File: src/rtl/rram_uart_tx64_if.sv
// Handshake bundle between the RRAM controller (master) and the 64-bit UART transmitter (slave).
interface rram_uart_tx64_if;
    logic        tx_en;
    logic [63:0] tx_reg;
    logic        tx_dv;
    logic        tx_serial;
    logic        tx_done;

    modport master (
        output tx_en,
        output tx_reg,
        input  tx_dv,
        input  tx_serial,
        input  tx_done
    );

    modport slave (
        input  tx_en,
        input  tx_reg,
        output tx_dv,
        output tx_serial,
        output tx_done
    );
endinterface

File: src/rtl/rram_uart_tx64.sv
// Sends a 64-bit word as eight UART frames, MSB byte first, each byte LSB first.
// Define UART_TX_PARITY_EN to add an even-parity bit (8E1); default build is 8N1.
module rram_uart_tx64 #(
    parameter int CLKS_PER_BIT = 868
) (
    input  logic             clk,
    input  logic             rst_n,
    rram_uart_tx64_if.slave  bus
);

    localparam int             CW       = (CLKS_PER_BIT > 1) ? $clog2(CLKS_PER_BIT) : 1;
    localparam logic [CW-1:0]  CNT_LAST = CW'(CLKS_PER_BIT - 1);
    localparam logic [CW-1:0]  CNT_ZERO = CW'(0);
    localparam logic [CW-1:0]  CNT_ONE  = CW'(1);

    localparam logic [2:0] ST_IDLE   = 3'd0;
    localparam logic [2:0] ST_START  = 3'd1;
    localparam logic [2:0] ST_DATA   = 3'd2;
    localparam logic [2:0] ST_STOP   = 3'd3;
`ifdef UART_TX_PARITY_EN
    localparam logic [2:0] ST_PARITY = 3'd4;

    function automatic logic even_parity(input logic [7:0] d);
        return ^d;
    endfunction
`endif

    logic [2:0]    state_r;
    logic [63:0]   shreg_r;
    logic [2:0]    byte_idx_r;
    logic [2:0]    bit_idx_r;
    logic [CW-1:0] cnt_r;
    logic          busy_r;
    logic          serial_r;
    logic          done_r;

    logic [7:0]    cur_byte_s;
    logic          bit_end_s;
    logic          next_bit_s;

    assign cur_byte_s = shreg_r[63:56];
    assign bit_end_s  = (cnt_r == CNT_LAST);
    assign next_bit_s = cur_byte_s[bit_idx_r + 3'd1];

    // Controller must see busy in the very cycle it raises the strobe.
    assign bus.tx_dv     = busy_r | bus.tx_en;
    assign bus.tx_serial = serial_r;
    assign bus.tx_done   = done_r;

    // Frame sequencer: the line level for each bit is registered on the edge that enters it.
    always_ff @(posedge clk or negedge rst_n) begin
        if (!rst_n) begin
            state_r    <= ST_IDLE;
            shreg_r    <= 64'd0;
            byte_idx_r <= 3'd0;
            bit_idx_r  <= 3'd0;
            cnt_r      <= CNT_ZERO;
            busy_r     <= 1'b0;
            serial_r   <= 1'b1;
            done_r     <= 1'b0;
        end else begin
            done_r <= 1'b0;
            case (state_r)
                ST_IDLE: begin
                    serial_r <= 1'b1;
                    cnt_r    <= CNT_ZERO;
                    if (bus.tx_en) begin
                        shreg_r    <= bus.tx_reg;
                        byte_idx_r <= 3'd0;
                        busy_r     <= 1'b1;
                        serial_r   <= 1'b0;
                        state_r    <= ST_START;
                    end
                end
                ST_START: begin
                    if (bit_end_s) begin
                        cnt_r     <= CNT_ZERO;
                        bit_idx_r <= 3'd0;
                        serial_r  <= cur_byte_s[0];
                        state_r   <= ST_DATA;
                    end else begin
                        cnt_r <= cnt_r + CNT_ONE;
                    end
                end
                ST_DATA: begin
                    if (bit_end_s) begin
                        cnt_r <= CNT_ZERO;
                        if (bit_idx_r == 3'd7) begin
`ifdef UART_TX_PARITY_EN
                            serial_r <= even_parity(cur_byte_s);
                            state_r  <= ST_PARITY;
`else
                            serial_r <= 1'b1;
                            state_r  <= ST_STOP;
`endif
                        end else begin
                            bit_idx_r <= bit_idx_r + 3'd1;
                            serial_r  <= next_bit_s;
                        end
                    end else begin
                        cnt_r <= cnt_r + CNT_ONE;
                    end
                end
`ifdef UART_TX_PARITY_EN
                ST_PARITY: begin
                    if (bit_end_s) begin
                        cnt_r    <= CNT_ZERO;
                        serial_r <= 1'b1;
                        state_r  <= ST_STOP;
                    end else begin
                        cnt_r <= cnt_r + CNT_ONE;
                    end
                end
`endif
                ST_STOP: begin
                    if (bit_end_s) begin
                        cnt_r <= CNT_ZERO;
                        if (byte_idx_r != 3'd7) begin
                            shreg_r    <= {shreg_r[55:0], 8'h00};
                            byte_idx_r <= byte_idx_r + 3'd1;
                            serial_r   <= 1'b0;
                            state_r    <= ST_START;
                        end else begin
                            busy_r   <= 1'b0;
                            done_r   <= 1'b1;
                            serial_r <= 1'b1;
                            state_r  <= ST_IDLE;
                        end
                    end else begin
                        cnt_r <= cnt_r + CNT_ONE;
                    end
                end
                default: begin
                    state_r  <= ST_IDLE;
                    cnt_r    <= CNT_ZERO;
                    busy_r   <= 1'b0;
                    serial_r <= 1'b1;
                end
            endcase
        end
    end

endmodule
File: src/flat_wrapper.sv
// flat-port wrapper written by rule: the top's interface ports become plain ports
module rram_uart_tx64_flat 
#(
    parameter int CLKS_PER_BIT = 868
)
  (clk, rst_n, bus_tx_en, bus_tx_reg, bus_tx_dv, bus_tx_serial, bus_tx_done);
  rram_uart_tx64_if bus_i ();
  input  logic clk;
  input  logic rst_n;
  input wire logic [$bits(bus_i.tx_en)-1:0] bus_tx_en;
  input wire logic [$bits(bus_i.tx_reg)-1:0] bus_tx_reg;
  output wire logic [$bits(bus_i.tx_dv)-1:0] bus_tx_dv;
  output wire logic [$bits(bus_i.tx_serial)-1:0] bus_tx_serial;
  output wire logic [$bits(bus_i.tx_done)-1:0] bus_tx_done;
  assign bus_i.tx_en = bus_tx_en;
  assign bus_i.tx_reg = bus_tx_reg;
  assign bus_tx_dv = bus_i.tx_dv;
  assign bus_tx_serial = bus_i.tx_serial;
  assign bus_tx_done = bus_i.tx_done;
  rram_uart_tx64 #(.CLKS_PER_BIT(CLKS_PER_BIT)) u_core (.clk(clk), .rst_n(rst_n), .bus(bus_i));
endmodule
File: config.mk
export PLATFORM = ihp-sg13g2
export DESIGN_NAME = rram_uart_tx64_flat
export DESIGN_NICKNAME = d
export VERILOG_FILES = /design/src/rtl/rram_uart_tx64_if.sv /design/src/rtl/rram_uart_tx64.sv /design/src/flat_wrapper.sv
export SDC_FILE = /design/constraint.sdc
export NUM_CORES = 1
export LEC_CHECK = 0
export BUFFER_PORTS_ARGS = -buffer_cell sg13g2_buf_2
export CAP_MARGIN = 20
export CORE_ASPECT_RATIO = 0.7
export CORE_UTILIZATION = 55
export DETAILED_ROUTE_END_ITERATION = 10
export PLACE_DENSITY = 0.91
export SYNTH_ARGS = -nofsm -noshare
export SYNTH_HDL_FRONTEND = slang
export SYNTH_SLANG_ARGS = --single-unit
File: constraint.sdc
create_clock -name clk -period 3.68 [get_ports clk]
set_input_delay 0.736 -clock clk [delete_from_list [all_inputs] [get_ports clk]]
set_output_delay 0.736 -clock clk [all_outputs]
set_load 0.1 [all_outputs]
# Word-level counts from Yosys, hierarchy flattened
# Index checks and enable logic that the tools add are counted.
[totals]
reg_bits = 86
inputBits = 67
out_inout_bits = 3
[op_classes]
add_sub_neg = 3
magnitude_cmp = 1
eq_ne = 14
n_mux = 36
n_bitwise = 2
n_reduce_logical = 10
[ops]
columns = ["operator", "count"]
rows = [
  ["2-to-1 mux 64 bit", 3],
  ["one-hot mux 64 bit (2 select lines)", 1],
  ["2-to-1 mux 3 bit", 11],
  ["2-to-1 mux 10 bit", 2],
  ["2-to-1 mux 1 bit", 13],
  ["one-hot mux 3 bit (2 select lines)", 2],
  ["one-hot mux 3 bit (4 select lines)", 1],
  ["AND reduction 4 bit", 3],
  ["adder 10 x 1 -> 10 bit, second input constant", 1],
  ["equality test 10 bit, second input constant", 1],
  ["inequality test 2 x 1 -> 1 bit, second input constant", 5],
  ["adder 3 x 1 -> 3 bit, second input constant", 2],
  ["equality test 3 x 2 -> 1 bit, second input constant", 2],
  ["inequality test 2 bit, second input constant", 3],
  ["AND reduction 5 bit", 1],
  ["< comparator 3 x 4 -> 1 bit, second input constant", 1],
  ["one-hot mux 1 bit (4 select lines)", 1],
  ["nonzero test 2 bit", 2],
  ["binary-select mux 1 bit (select 3 bit)", 1],
  ["equality test 3 x 1 -> 1 bit, second input constant", 1],
  ["equality test 3 bit, second input constant", 1],
  ["zero test 3 bit", 1],
  ["inequality test 3 bit, second input constant", 1],
  ["one-hot mux 1 bit (3 select lines)", 1],
  ["other kinds (5)", 5],
]

# Longest topological paths before layout
# Gate-level depths: netlist of the first run.
[logic_depth]
ltp_word = 6
ltp_mapped = 8

# Worst setup path before layout of the first run
# No wires, ideal clock.
[synth_path]
kind = "input to output"
start = "input port bus_tx_en"
end = "output port bus_tx_dv"
arrival_time_ns = 1.062
required_ns = 2.944
path_slack_ns = 1.882
path_stages = 1
path_cell_list = "or2_1"
[synth_between]
elab_chain_cells = 1
[synth_rtl]
columns = ["item", "line_no", "rtl"]
rows = [
  ["start: declaration", "flat_wrapper.sv:10", "input wire logic [$bits(bus_i.tx_en)-1:0] bus_tx_en;"],
  ["bitwise OR 1 bit", "rram_uart_tx64.sv:46", "assign bus.tx_dv = busy_r | bus.tx_en;"],
  ["end: declaration", "flat_wrapper.sv:12", "output wire logic [$bits(bus_i.tx_dv)-1:0] bus_tx_dv;"],
]
# Every way passes these cells.

# Worst setup path after layout of the first run
[layout_path]
start = "register u_core.cnt_r[5]"
end = "register u_core.shreg_r[30]"
[layout_between]
elab_chain_cells = 3
[layout_rtl]
columns = ["item", "line_no", "rtl"]
rows = [
  ["start: declaration", "rram_uart_tx64.sv:32", "logic [CW-1:0] cnt_r;"],
  ["start signal: assignment", "rram_uart_tx64.sv:82", "cnt_r <= cnt_r + CNT_ONE;"],
  ["start signal: assignment", "rram_uart_tx64.sv:101", "cnt_r <= cnt_r + CNT_ONE;"],
  ["start signal: assignment", "rram_uart_tx64.sv:130", "cnt_r <= cnt_r + CNT_ONE;"],
  ["equality test 10 bit", "rram_uart_tx64.sv:42", "assign bit_end_s = (cnt_r == CNT_LAST);"],
  ["inequality test 2 x 1 -> 1 bit (no source line)", "-", ""],
  ["AND reduction 4 bit (no source line)", "-", ""],
  ["end signal: assignment", "rram_uart_tx64.sv:68", "shreg_r <= bus.tx_reg;"],
  ["end signal: assignment", "rram_uart_tx64.sv:119", "shreg_r <= {shreg_r[55:0], 8'h00};"],
  ["end: declaration", "rram_uart_tx64.sv:29", "logic [63:0] shreg_r;"],
]
# Every way passes these cells.
# A chain may end at the register's enable or synchronous reset.

==> results of run 1 <==
[cell families (layout without fill, tap and decap cells)]
family,count (synthesis),count (layout),share of synthesized area [%]
flops,85,85,55.0
mux,106,106,25.4
xor+xnor,10,10,1.92
simple gates,77,77,8.67
buf+inv,38,154,4.63
compound gates,35,35,4.38
[power groups by stage]
stage	clock network, mW	logic [mW]	registers, mW
CTS	0.963	0.0596	1.22
finish	0.954	0.0594	1.22
global route	0.999	0.0646	1.22
detailed placement	0	0.0592	1.23
global placement	0	0.0575	1.23
floorplan	0	0.0163	1.24
[synthesized netlist by cell type (all sizes together)]
cell type	count	area, µm²
a21oi	10	96.2
or2	5	45.4
nor4	2	21.8
dfrbpq	85	4160
nand4	3	32.7
nor2	21	156
and4	4	58.1
and2	3	27.2
nand3	5	45.4
inv	17	92.5
xnor2	5	72.6
o21ai	22	200
nor3	5	45.4
and3	1	12.7
a221oi	1	14.5
xor2	5	72.6
mux2	106	1920
nand2	23	167
nor2b	2	18.1
buf	21	258
nand2b	3	27.2
a22oi	2	21.7
[flip-flops by register name, indices dropped and copies added, names as in the netlist]
| signal | cells |
|---|---|
| u_core.bit_idx_r | 3 |
| u_core.bus.tx_done | 1 |
| u_core.bus.tx_serial | 1 |
| u_core.busy_r | 1 |
| u_core.byte_idx_r | 3 |
| u_core.cnt_r | 10 |
| u_core.shreg_r | 64 |
| u_core.state_r | 2 |
[through the flow]
step	hold WS (ps)	worst slack (ps)	utilization [%]	instance area (µm²)
2_1_floorplan	276	1880	-	7570
3_3_place_gp	297	1560	62.4	8230
3_5_place_dp	300	1500	62.4	8230
4_1_cts	311	1770	68.5	9040
5_1_grt	321	1610	68.5	9040
6_report	311	1780	68.5	9040
[area by class of cell]
cell class                 instances  area (µm²)  area share [%]
clock buffer                      17         749            8.29
clock inverter                    11        59.9           0.662
inverter                          17        92.5            1.02
multi-input combinational        228        3060            33.8
sequential                        85        4160            46.1
timing repair buffer             109         916            10.1
[layer usage]
| layer | part of all wire (%) | track usage [%] | vias up |
|---|---|---|---|
| Metal2 | 50 | 18.6 | 1321 |
| Metal1 | - | - | 1510 |
| Metal3 | 48 | 13.1 | 57 |
| Metal4 | 2.3 | 0 | 0 |
| Metal5 | 0 | 0 | - |
[worst max path at each step]
stage | from | end | slack (ps) | cells past startpoint
after global routing | u_core.cnt_r[5] | u_core.shreg_r[18] | 1610 | 8
after global placement | bus_tx_en | u_core.shreg_r[37] | 1560 | 8
final | u_core.cnt_r[5] | u_core.shreg_r[30] | 1780 | 8
after CTS | u_core.cnt_r[5] | u_core.shreg_r[24] | 1770 | 8
after detailed placement | bus_tx_en | u_core.shreg_r[30] | 1500 | 8
after floorplan | bus_tx_en | bus_tx_dv | 1880 | 1
[worst min-delay path, stage by stage, from the launching register on]
cell      delay (ps)
dfrbpq_1         170
inv_1             30
o21ai_1           60
==> flow_metrics.env, run 1 <==
export IMPL_status="finished with violations"
export IMPL_violations="fanout limit"
export IMPL_timing_rr_end="u_core.shreg_r[30]"
export IMPL_ys_seq_area_share_pct=55.0
export IMPL_insertion_delay_ps=290
export IMPL_cts_resized=0
export IMPL_vias_per_cell=6.18
export IMPL_end_kind="flop"
export IMPL_vias=2888
export IMPL_worst_clock_skew_ps=5.15
export IMPL_drv_fanout=1
export IMPL_min_path_type="flop to flop"
export IMPL_die_width_um=175
export IMPL_track_usage_pct=7.77
export IMPL_total_power_mw=2.24
export IMPL_drt_first_pass_iters=4
export IMPL_yosys_warnings=1
export IMPL_io_pins=70
export IMPL_fmax_ghz=0.526
export IMPL_final_common_cell="mux2_1"
export IMPL_cp_max_fo=8
export IMPL_grt_pass1_wl_um=20300
export IMPL_p_sw_share_pct=14.4
export IMPL_hold_viol_final=0
export IMPL_crit_required_ps=3850
export IMPL_combPwrFrac_pct=2.7
export IMPL_clock_path_buffers=2
export IMPL_worstReg2RegStart="u_core.cnt_r[5]"
export IMPL_syn_instance_count=351
export IMPL_dr_wl_metal4_um=301
export IMPL_powerDensity_nw_per_um2=247
export IMPL_dp_final_hpwl_um=10100
export IMPL_max_slew_margin_rel_pct=91.0
export IMPL_synth_nets=418
export IMPL_critPathBufInv=3
export IMPL_syn_area_per_cell_um2=21.6
export IMPL_cp_slowest_stage_delay_ps=250
export IMPL_switchingPower_mw=0.322
export IMPL_min_from="u_core.busy_r"
export IMPL_core_area_um2=13200
export IMPL_crit_top_cell="buf_1"
export IMPL_routed_wl_um=13000
export IMPL_fin_nets=525
export IMPL_grt_max_degree=17
export IMPL_gp_congestion=0.544
export IMPL_fin_crit_sh_pct=51.7
export IMPL_hold_path_depth=2
export IMPL_ff2ff_setup_slack_ps=1780
export IMPL_drt_iter0_drc=108
export IMPL_p_int_mw=1.91
export IMPL_drc=0
export IMPL_reg2reg_depth=8
export IMPL_fillCellCount=561
export IMPL_cts_tree="built"
export IMPL_metal2_length_um=6510
export IMPL_drive_gt1_share_pct=18.8
export IMPL_cp_start_kind="flop"
export IMPL_period_minus_slack_ps=1900
export IMPL_setup_viol=0
export IMPL_tap_cells=0
export IMPL_detail_route_antenna_nets=0
export IMPL_instances_no_fill=467
export IMPL_root_buffer="buf_8"
export IMPL_die_y_um=133
export IMPL_max_cap_violations=0
export IMPL_area_growth_pct=19.4
export IMPL_yosysUniqueCellTypes=26
export IMPL_antenna_found_initial=0
export IMPL_overflow=0
export IMPL_crit_family="buffers and inverters"
export IMPL_rows=25
export IMPL_numClockSinks=85
export IMPL_netlist_area_um2=7570
export IMPL_post_cts_repair_setup_buffers=0
export IMPL_tightest_slew_ps=226
export IMPL_dr_wl_metal3_um=6170
export IMPL_path_cells="and4_1 > nand4_1 > or2_1 > a21oi_2 > buf_1 > buf_1 > buf_1 > mux2_1"
export IMPL_grt_pass1_vias=3147
export IMPL_maxSlewViolCount=0
export IMPL_portBuffers=69
export IMPL_layout_common_cells="mux2_1, dfrbpq_1, buf_2"
export IMPL_worst_setup_path_type="flop to flop"
export IMPL_wl_per_cell_um=27.8
export IMPL_clk_pin_slew_ps=30
export IMPL_diodes=0
export IMPL_dp_cells=439
export IMPL_synth_seq_cells=85
export IMPL_slowest_stage="buf_1"
export IMPL_seq_power_share_pct=54.7
export IMPL_clockPowerShare_pct=42.6
export IMPL_p_leak_nw=336
export IMPL_h_tree_depth=4
export IMPL_die_area_um2=23300
export IMPL_rsz0062_at_grt="false"
export IMPL_initial_core_util_pct=57.4
export IMPL_finalSetupTns_ps=0
export IMPL_crit_arrival_ps=2080
export IMPL_cts_buffers=17
export IMPL_ir_worst_vdd_uv=3940
export IMPL_hold_buffers=0
export IMPL_holdPathEnd="u_core.busy_r"
No activity file was read; power rests on OpenSTA's default activity.
==> run 2: changes to the inputs <==
--- a/config.mk
+++ b/config.mk
@@ -5,12 +5,13 @@
 export SDC_FILE = /design/constraint.sdc
 export NUM_CORES = 1
 export LEC_CHECK = 0
+export ABC_AREA = 1
 export BUFFER_PORTS_ARGS = -buffer_cell sg13g2_buf_2
 export CAP_MARGIN = 20
 export CORE_ASPECT_RATIO = 0.7
 export CORE_UTILIZATION = 55
 export DETAILED_ROUTE_END_ITERATION = 10
-export PLACE_DENSITY = 0.91
+export PLACE_DENSITY = 0.9
 export SYNTH_ARGS = -nofsm -noshare
 export SYNTH_HDL_FRONTEND = slang
 export SYNTH_SLANG_ARGS = --single-unit
==> constraint.sdc (replaced) <==
create_clock -name clk -period 1.9 [get_ports clk]
set_input_delay 0.38 -clock clk [delete_from_list [all_inputs] [get_ports clk]]
set_output_delay 0.38 -clock clk [all_outputs]
set_load 0.1 [all_outputs]
==> run 2 against run 1 <==
The flow still finishes with violations (fanout limit). Register-to-register slack worse by 1700 ps. Non-clock buffer count up 17. Sequential share of layout area down 2.9 points. Count of clock-buffer cells in the layout unchanged. Critical path depth up 3. Clock power up 94%. Highest routed layer unchanged. Synthesized area up 7.4%. Wire length up 19%. Hold slack worse by 53 ps. Power rose to 3.2 times the previous value. Clock skew up 4.0 ps.
==> flow_metrics.env, run 2 <==
export IMPL_status="finished with violations"
export IMPL_violations="fanout limit"
export IMPL_diodes=0
export IMPL_synth_top_cell_by_area="dfrbpq_1"
export IMPL_combPwrFrac_pct=23.0
export IMPL_min_path_type="input pin to flop"
export IMPL_io_pins=70
export IMPL_top_register="u_core.shreg_r"
export IMPL_numClockSinks=85
export IMPL_overflow=0
export IMPL_synthFlopType="dfrbpq_1"
export IMPL_drv_fanout=1
export IMPL_max_slew_margin_rel_pct=88.5
export IMPL_portBuffers=69
export IMPL_cp_slowest_stage_delay_ps=270
export IMPL_p_int_mw=5.55
export IMPL_h_tree_depth=4
export IMPL_ir_worst_vdd_uv=6110
export IMPL_switchingPower_mw=1.69
export IMPL_routed_wl_um=15400
export IMPL_die_area_um2=24700
export IMPL_cp_max_fo=8
export IMPL_clockPowerShare_pct=25.5
export IMPL_clock_path_buffers=2
export IMPL_grt_pass1_wl_um=23900
export IMPL_drt_first_pass_iters=4
export IMPL_area_growth_pct=18.7
export IMPL_fillCellCount=646
export IMPL_yosysUniqueCellTypes=22
export IMPL_setup_viol=0
export IMPL_grt_pass1_vias=3812
export IMPL_vias_per_cell=6.00
export IMPL_worst_setup_path_type="flop to flop"
export IMPL_hold_buffers=0
export IMPL_dr_wl_metal3_um=6810
export IMPL_grt_max_degree=17
export IMPL_gp_congestion=0.557
export IMPL_dr_wl_metal4_um=495
export IMPL_reg_largest_list="u_core.shreg_r x64, u_core.cnt_r x10"
export IMPL_post_cts_repair_setup_buffers=0
export IMPL_seq_power_share_pct=51.5
export IMPL_ys_seq_area_share_pct=51.2
export IMPL_drt_iter0_drc=254
export IMPL_track_usage_pct=8.51
export IMPL_die_width_um=180
export IMPL_clk_pin_slew_ps=30
export IMPL_vias=3667
export IMPL_root_buffer="buf_8"
export IMPL_layout_setup_ws_ps=118
export IMPL_syn_instance_count=486
export IMPL_maxSlewViolCount=0
export IMPL_final_common_cell="nand2_1"
export IMPL_finalSetupTns_ps=0
export IMPL_hold_viol_final=0
export IMPL_insertion_delay_ps=290
export IMPL_tightest_slew_ps=289
export IMPL_crit_top_cell="nand2_1"
export IMPL_tap_cells=0
export IMPL_detail_route_antenna_nets=0
export IMPL_place_ws_ps=173
export IMPL_yosys_warnings=1
export IMPL_metal2_length_um=8130
export IMPL_worst_clock_skew_ps=9.12
export IMPL_antenna_found_initial=0
export IMPL_synth_seq_cells=85
export IMPL_drive_gt1_share_pct=22.4
export IMPL_initial_core_util_pct=57.1
export IMPL_layout_common_cells="nand2_1, dfrbpq_1, buf_2"
export IMPL_final_util_pct=67.8
export IMPL_core_area_um2=14200
export IMPL_netlist_area_um2=8130
export IMPL_dp_final_hpwl_um=11700
export IMPL_cp_start_kind="flop"
export IMPL_die_y_um=137
export IMPL_cts_resized=0
export IMPL_powerDensity_nw_per_um2=751
export IMPL_synth_nets=553
export IMPL_synth_area_top_cells="dfrbpq_1, mux2_1, nand2_1, nand3_1, nand2_2"
export IMPL_rows=26
export IMPL_wl_per_cell_um=25.3
export IMPL_top_layer_used="Metal4"
export IMPL_fin_nets=669
export IMPL_yosysMostFrequentCell="nand2_1"
export IMPL_synth_top_cells_by_count="nand2_1, dfrbpq_1, nand3_1"
export IMPL_fin_crit_sh_pct=93.8
export IMPL_cts_tree="built"
export IMPL_crit_required_ps=2070
export IMPL_p_sw_share_pct=23.3
export IMPL_crit_arrival_ps=1950
export IMPL_largest_reg_flops=64
export IMPL_path_cells="inv_1 > nand3_1 > nor3_1 > nand2_1 > nand2_1 > nand2_2 > buf_2 > buf_2 > buf_1 > nand2_2 > nand2_1"
export IMPL_slowest_stage="nor3_1"
export IMPL_drc=0
export IMPL_p_leak_nw=359
export IMPL_syn_area_per_cell_um2=16.7
export IMPL_fmax_ghz=0.561
export IMPL_yosysTopAreaCellShare_pct=51.2
export IMPL_end_kind="flop"
export IMPL_period_minus_slack_ps=1780
export IMPL_cts_buffers=17
export IMPL_max_cap_violations=0
[run 2: metrics by stage]
stage          instances  power, mW  hold WS (ps)  cell area, µm²
4_1_cts              609       7.25           247            9640
5_1_grt              611       7.53           245            9650
3_3_place_gp         580       5.27           257            8820
2_1_floorplan        486       4.98           246            8130
6_report             611       7.24           258            9650
3_5_place_dp         581       5.37           258            8830
[run 2: critical path: cells and delay by family (launching register included)]
family	cells	cell delay, ps
simple gates	7	970
buf+inv	4	510
flops	1	180
[run 2: logic make-up after synthesis]
kind of cell | after synthesis | share of synthesized area, %
and+or+nand+nor | 284 | 29.6
DFF | 85 | 51.2
muxes | 56 | 12.5
buffers and inverters | 52 | 5.73
AOI/OAI and AO/OA | 9 | 1.03
[run 2: cell type report]
cell class,count,area [µm²],share of cell area (%)
clock inverter,11,59.9,0.620
inverter,23,129,1.33
clock buffer,17,749,7.76
sequential,85,4160,43.1
multi-input combinational,349,3500,36.3
timing repair buffer,126,1050,10.8
[run 2: path summary, 6_finish.rpt]
| path | slack [ps] | endpoint | startpoint | cells past startpoint |
|---|---|---|---|---|
| max | 120 | u_core.shreg_r[33] | u_core.cnt_r[2] | 11 |
| min | 260 | u_core.shreg_r[1] | bus_tx_reg[1] | 3 |
| max reg2reg | 120 | u_core.shreg_r[33] | u_core.cnt_r[2] | 11 |
| min reg2reg | 290 | u_core.cnt_r[0] | u_core.cnt_r[0] | 1 |
| max in group asynchronous | 1010 | u_core.shreg_r[17] | rst_n | 3 |
| min in group asynchronous | 350 | u_core.cnt_r[4] | rst_n | 1 |
[run 2: power by group through the flow]
stage	clock network (mW)	logic (mW)	registers [mW]
4_1_cts	1.86	1.66	3.73
6_report	1.85	1.67	3.73
2_1_floorplan	0	1.34	3.64
3_3_place_gp	0	1.56	3.71
5_1_grt	1.93	1.81	3.79
3_5_place_dp	0	1.62	3.75
[run 2: per-layer routing]
layer | vias up | GRT usage (%)
Metal1 | 1903 | -
Metal2 | 1682 | 21.8
Metal4 | 0 | 0.290
Metal3 | 82 | 13.2
Metal5 | - | 0
==> run 3: changes to the inputs <==
--- a/config.mk
+++ b/config.mk
@@ -12,6 +12,7 @@
 export CORE_UTILIZATION = 55
 export DETAILED_ROUTE_END_ITERATION = 10
 export PLACE_DENSITY = 0.9
+export RECOVER_POWER = 50
 export SYNTH_ARGS = -nofsm -noshare
 export SYNTH_HDL_FRONTEND = slang
 export SYNTH_SLANG_ARGS = --single-unit
==> run 3 against run 2 <==
The run still ends with fanout limit unresolved. Wire length about the same. Register-to-register slack got worse by 40 ps. Non-clock buffer count stayed put. Fmax is 2.3% lower. Die area stayed put. Count of clock-buffer cells in the layout stayed put. Critical path type unchanged. Global-route usage did not move. Critical path depth is the same. Sequential power about the same. Critical endpoint unchanged. Flip-flop and latch count did not move. First-iteration DRC count decreased by 14%. Utilization shrank 0.089 points.
==> flow_metrics.env, run 3 (synthesized netlist as in run 2, its figures left out) <==
export IMPL_cp_start_kind="flop"
export IMPL_gp_congestion=0.557
export IMPL_fillCellCount=646
export IMPL_crit_arrival_ps=2000
export IMPL_switchingPower_mw=1.69
export IMPL_fin_nets=669
export IMPL_p_leak_nw=360
export IMPL_startpoint="u_core.cnt_r[7]"
export IMPL_grt_pass1_vias=3812
export IMPL_maxSlewViolCount=0
export IMPL_wl_per_cell_um=25.2
export IMPL_fmax_ghz=0.548
export IMPL_cts_tree="built"
export IMPL_track_usage_pct=8.51
export IMPL_status="finished with violations"
export IMPL_area_growth_pct=18.5
export IMPL_period_minus_slack_ps=1820
export IMPL_detail_route_antenna_nets=0
export IMPL_rows=26
export IMPL_powerDensity_nw_per_um2=751
export IMPL_min_path_type="input pin to flop"
export IMPL_placed_area_um2=8830
export IMPL_ff2ff_setup_slack_ps=80
export IMPL_overflow=0
export IMPL_tap_cells=0
export IMPL_drt_iter0_drc=219
export IMPL_worst_clock_skew_ps=10.5
export IMPL_routed_wl_um=15400
export IMPL_insertion_delay_ps=300
export IMPL_h_tree_depth=4
export IMPL_p_sw_share_pct=23.3
export IMPL_max_slew_margin_rel_pct=85.2
export IMPL_grt_max_degree=17
export IMPL_portBuffers=69
export IMPL_setup_worst_path_end="u_core.shreg_r[33]"
export IMPL_clk_pin_slew_ps=30
export IMPL_layout_common_cells="nand2_1, dfrbpq_1, buf_2"
export IMPL_drive_gt1_share_pct=21.9
export IMPL_seq_power_share_pct=51.5
export IMPL_worst_setup_path_type="flop to flop"
export IMPL_drc=0
export IMPL_vias_per_cell=6.02
export IMPL_violations="fanout limit"
export IMPL_fin_crit_sh_pct=96.0
export IMPL_cts_buffers=17
export IMPL_vias=3680
export IMPL_timing_rr_end="u_core.shreg_r[33]"
export IMPL_p_int_mw=5.55
export IMPL_antenna_found_initial=0
export IMPL_setup_viol=0
export IMPL_die_area_um2=24700
export IMPL_combPwrFrac_pct=22.9
export IMPL_worstReg2RegStart="u_core.cnt_r[7]"
export IMPL_total_power_mw=7.24
export IMPL_max_cap_violations=0
export IMPL_cp_max_fo=8
export IMPL_initial_core_util_pct=57.1
export IMPL_final_common_cell="nand2_1"
export IMPL_die_y_um=137
export IMPL_dp_final_hpwl_um=11700
export IMPL_grt_pass1_wl_um=23900
export IMPL_end_kind="flop"
export IMPL_hold_worst_slack_ps=259
export IMPL_die_width_um=180
export IMPL_layout_setup_ws_ps=76.5
export IMPL_reg2reg_depth=11
export IMPL_clock_path_buffers=2
export IMPL_reg_largest_list="u_core.shreg_r x64, u_core.cnt_r x10"
export IMPL_largest_reg_flops=64
export IMPL_drv_fanout=1
export IMPL_tightest_slew_ps=371
export IMPL_diodes=0
export IMPL_clockPowerShare_pct=25.5
export IMPL_core_area_um2=14200
export IMPL_hold_viol_final=0
export IMPL_drt_first_pass_iters=4
export IMPL_io_pins=70
export IMPL_root_buffer="buf_8"
export IMPL_finalSetupTns_ps=0
export IMPL_top_register="u_core.shreg_r"
export IMPL_crit_required_ps=2070
export IMPL_place_ws_ps=173
export IMPL_numClockSinks=85
export IMPL_finalInstanceArea_um2=9640
export IMPL_ir_worst_vdd_uv=6470
run 3: cell count changes in the layout (fill, tap and decap cells not counted):
cell | before | now
buf_1 | 53 | 54
buf_2 | 73 | 72
nor2_1 | 24 | 25
nor2_2 | 2 | 1
nor3_1 | 9 | 10
nor3_2 | 2 | 1
run 3: metrics by stage:
| stage | utilization [%] | std cells |
|---|---|---|
| final | 67.7 | 611 |
| after global routing | 67.7 | 611 |
| after CTS | 67.7 | 609 |
| after detailed placement | 62.0 | 581 |
| after global placement | 61.9 | 580 |
| after floorplan | - | 486 |
run 3: worst max-delay path, stage by stage (launching register included):
cell      delay (ps)
dfrbpq_1         180
inv_1             70
nand4_1          160
nor3_1           290
nand2_1          160
nand2_1          150
nand2_2          150
buf_2            150
buf_2            100
buf_1            190
nand2_2           60
nand2_1           60
run 3: worst min path at each step:
| stage | end | start | slack, ps | depth (start not counted) |
|---|---|---|---|---|
| final | u_core.shreg_r[1] | bus_tx_reg[1] | 260 | 3 |
| after global routing | u_core.shreg_r[5] | bus_tx_reg[5] | 240 | 3 |
| after CTS | u_core.shreg_r[1] | bus_tx_reg[1] | 250 | 3 |
| after detailed placement | u_core.cnt_r[0] | u_core.cnt_r[0] | 260 | 1 |
| after global placement | u_core.cnt_r[0] | u_core.cnt_r[0] | 260 | 1 |
| after floorplan | u_core.cnt_r[0] | u_core.cnt_r[0] | 250 | 1 |
run 3: layout make-up:
| type | count | area [µm²] | share of cell area [%] |
|---|---|---|---|
| repair buffers | 126 | 1050 | 10.8 |
| multi-input cells | 349 | 3490 | 36.2 |
| flip-flops and latches | 85 | 4160 | 43.2 |
| clock buffers | 17 | 749 | 7.77 |
| inverters | 23 | 129 | 1.34 |
| clock inverters | 11 | 59.9 | 0.621 |
run 3: per-layer routing:
metal	part of all wire (%)	vias to the layer above	track usage (%)	routed length, µm
Metal5	0	-	0	0
Metal4	3.3	0	0.290	504
Metal3	44	87	13.2	6810
Metal2	53	1689	21.8	8110
Metal1	-	1904	-	-
run 3: power groups by stage:
stage | Clock, mW | Sequential, mW | Combinational [mW]
6_report | 1.85 | 3.73 | 1.66
4_1_cts | 1.86 | 3.73 | 1.66
3_5_place_dp | 0 | 3.75 | 1.62
2_1_floorplan | 0 | 3.64 | 1.34
3_3_place_gp | 0 | 3.71 | 1.56
5_1_grt | 1.93 | 3.78 | 1.81
run 3: what timing repair did:
item                       CTS  global route
setup endpoints to repair    0             8
hold buffers                 0             0
resized for setup            0             0
setup buffers                0             2
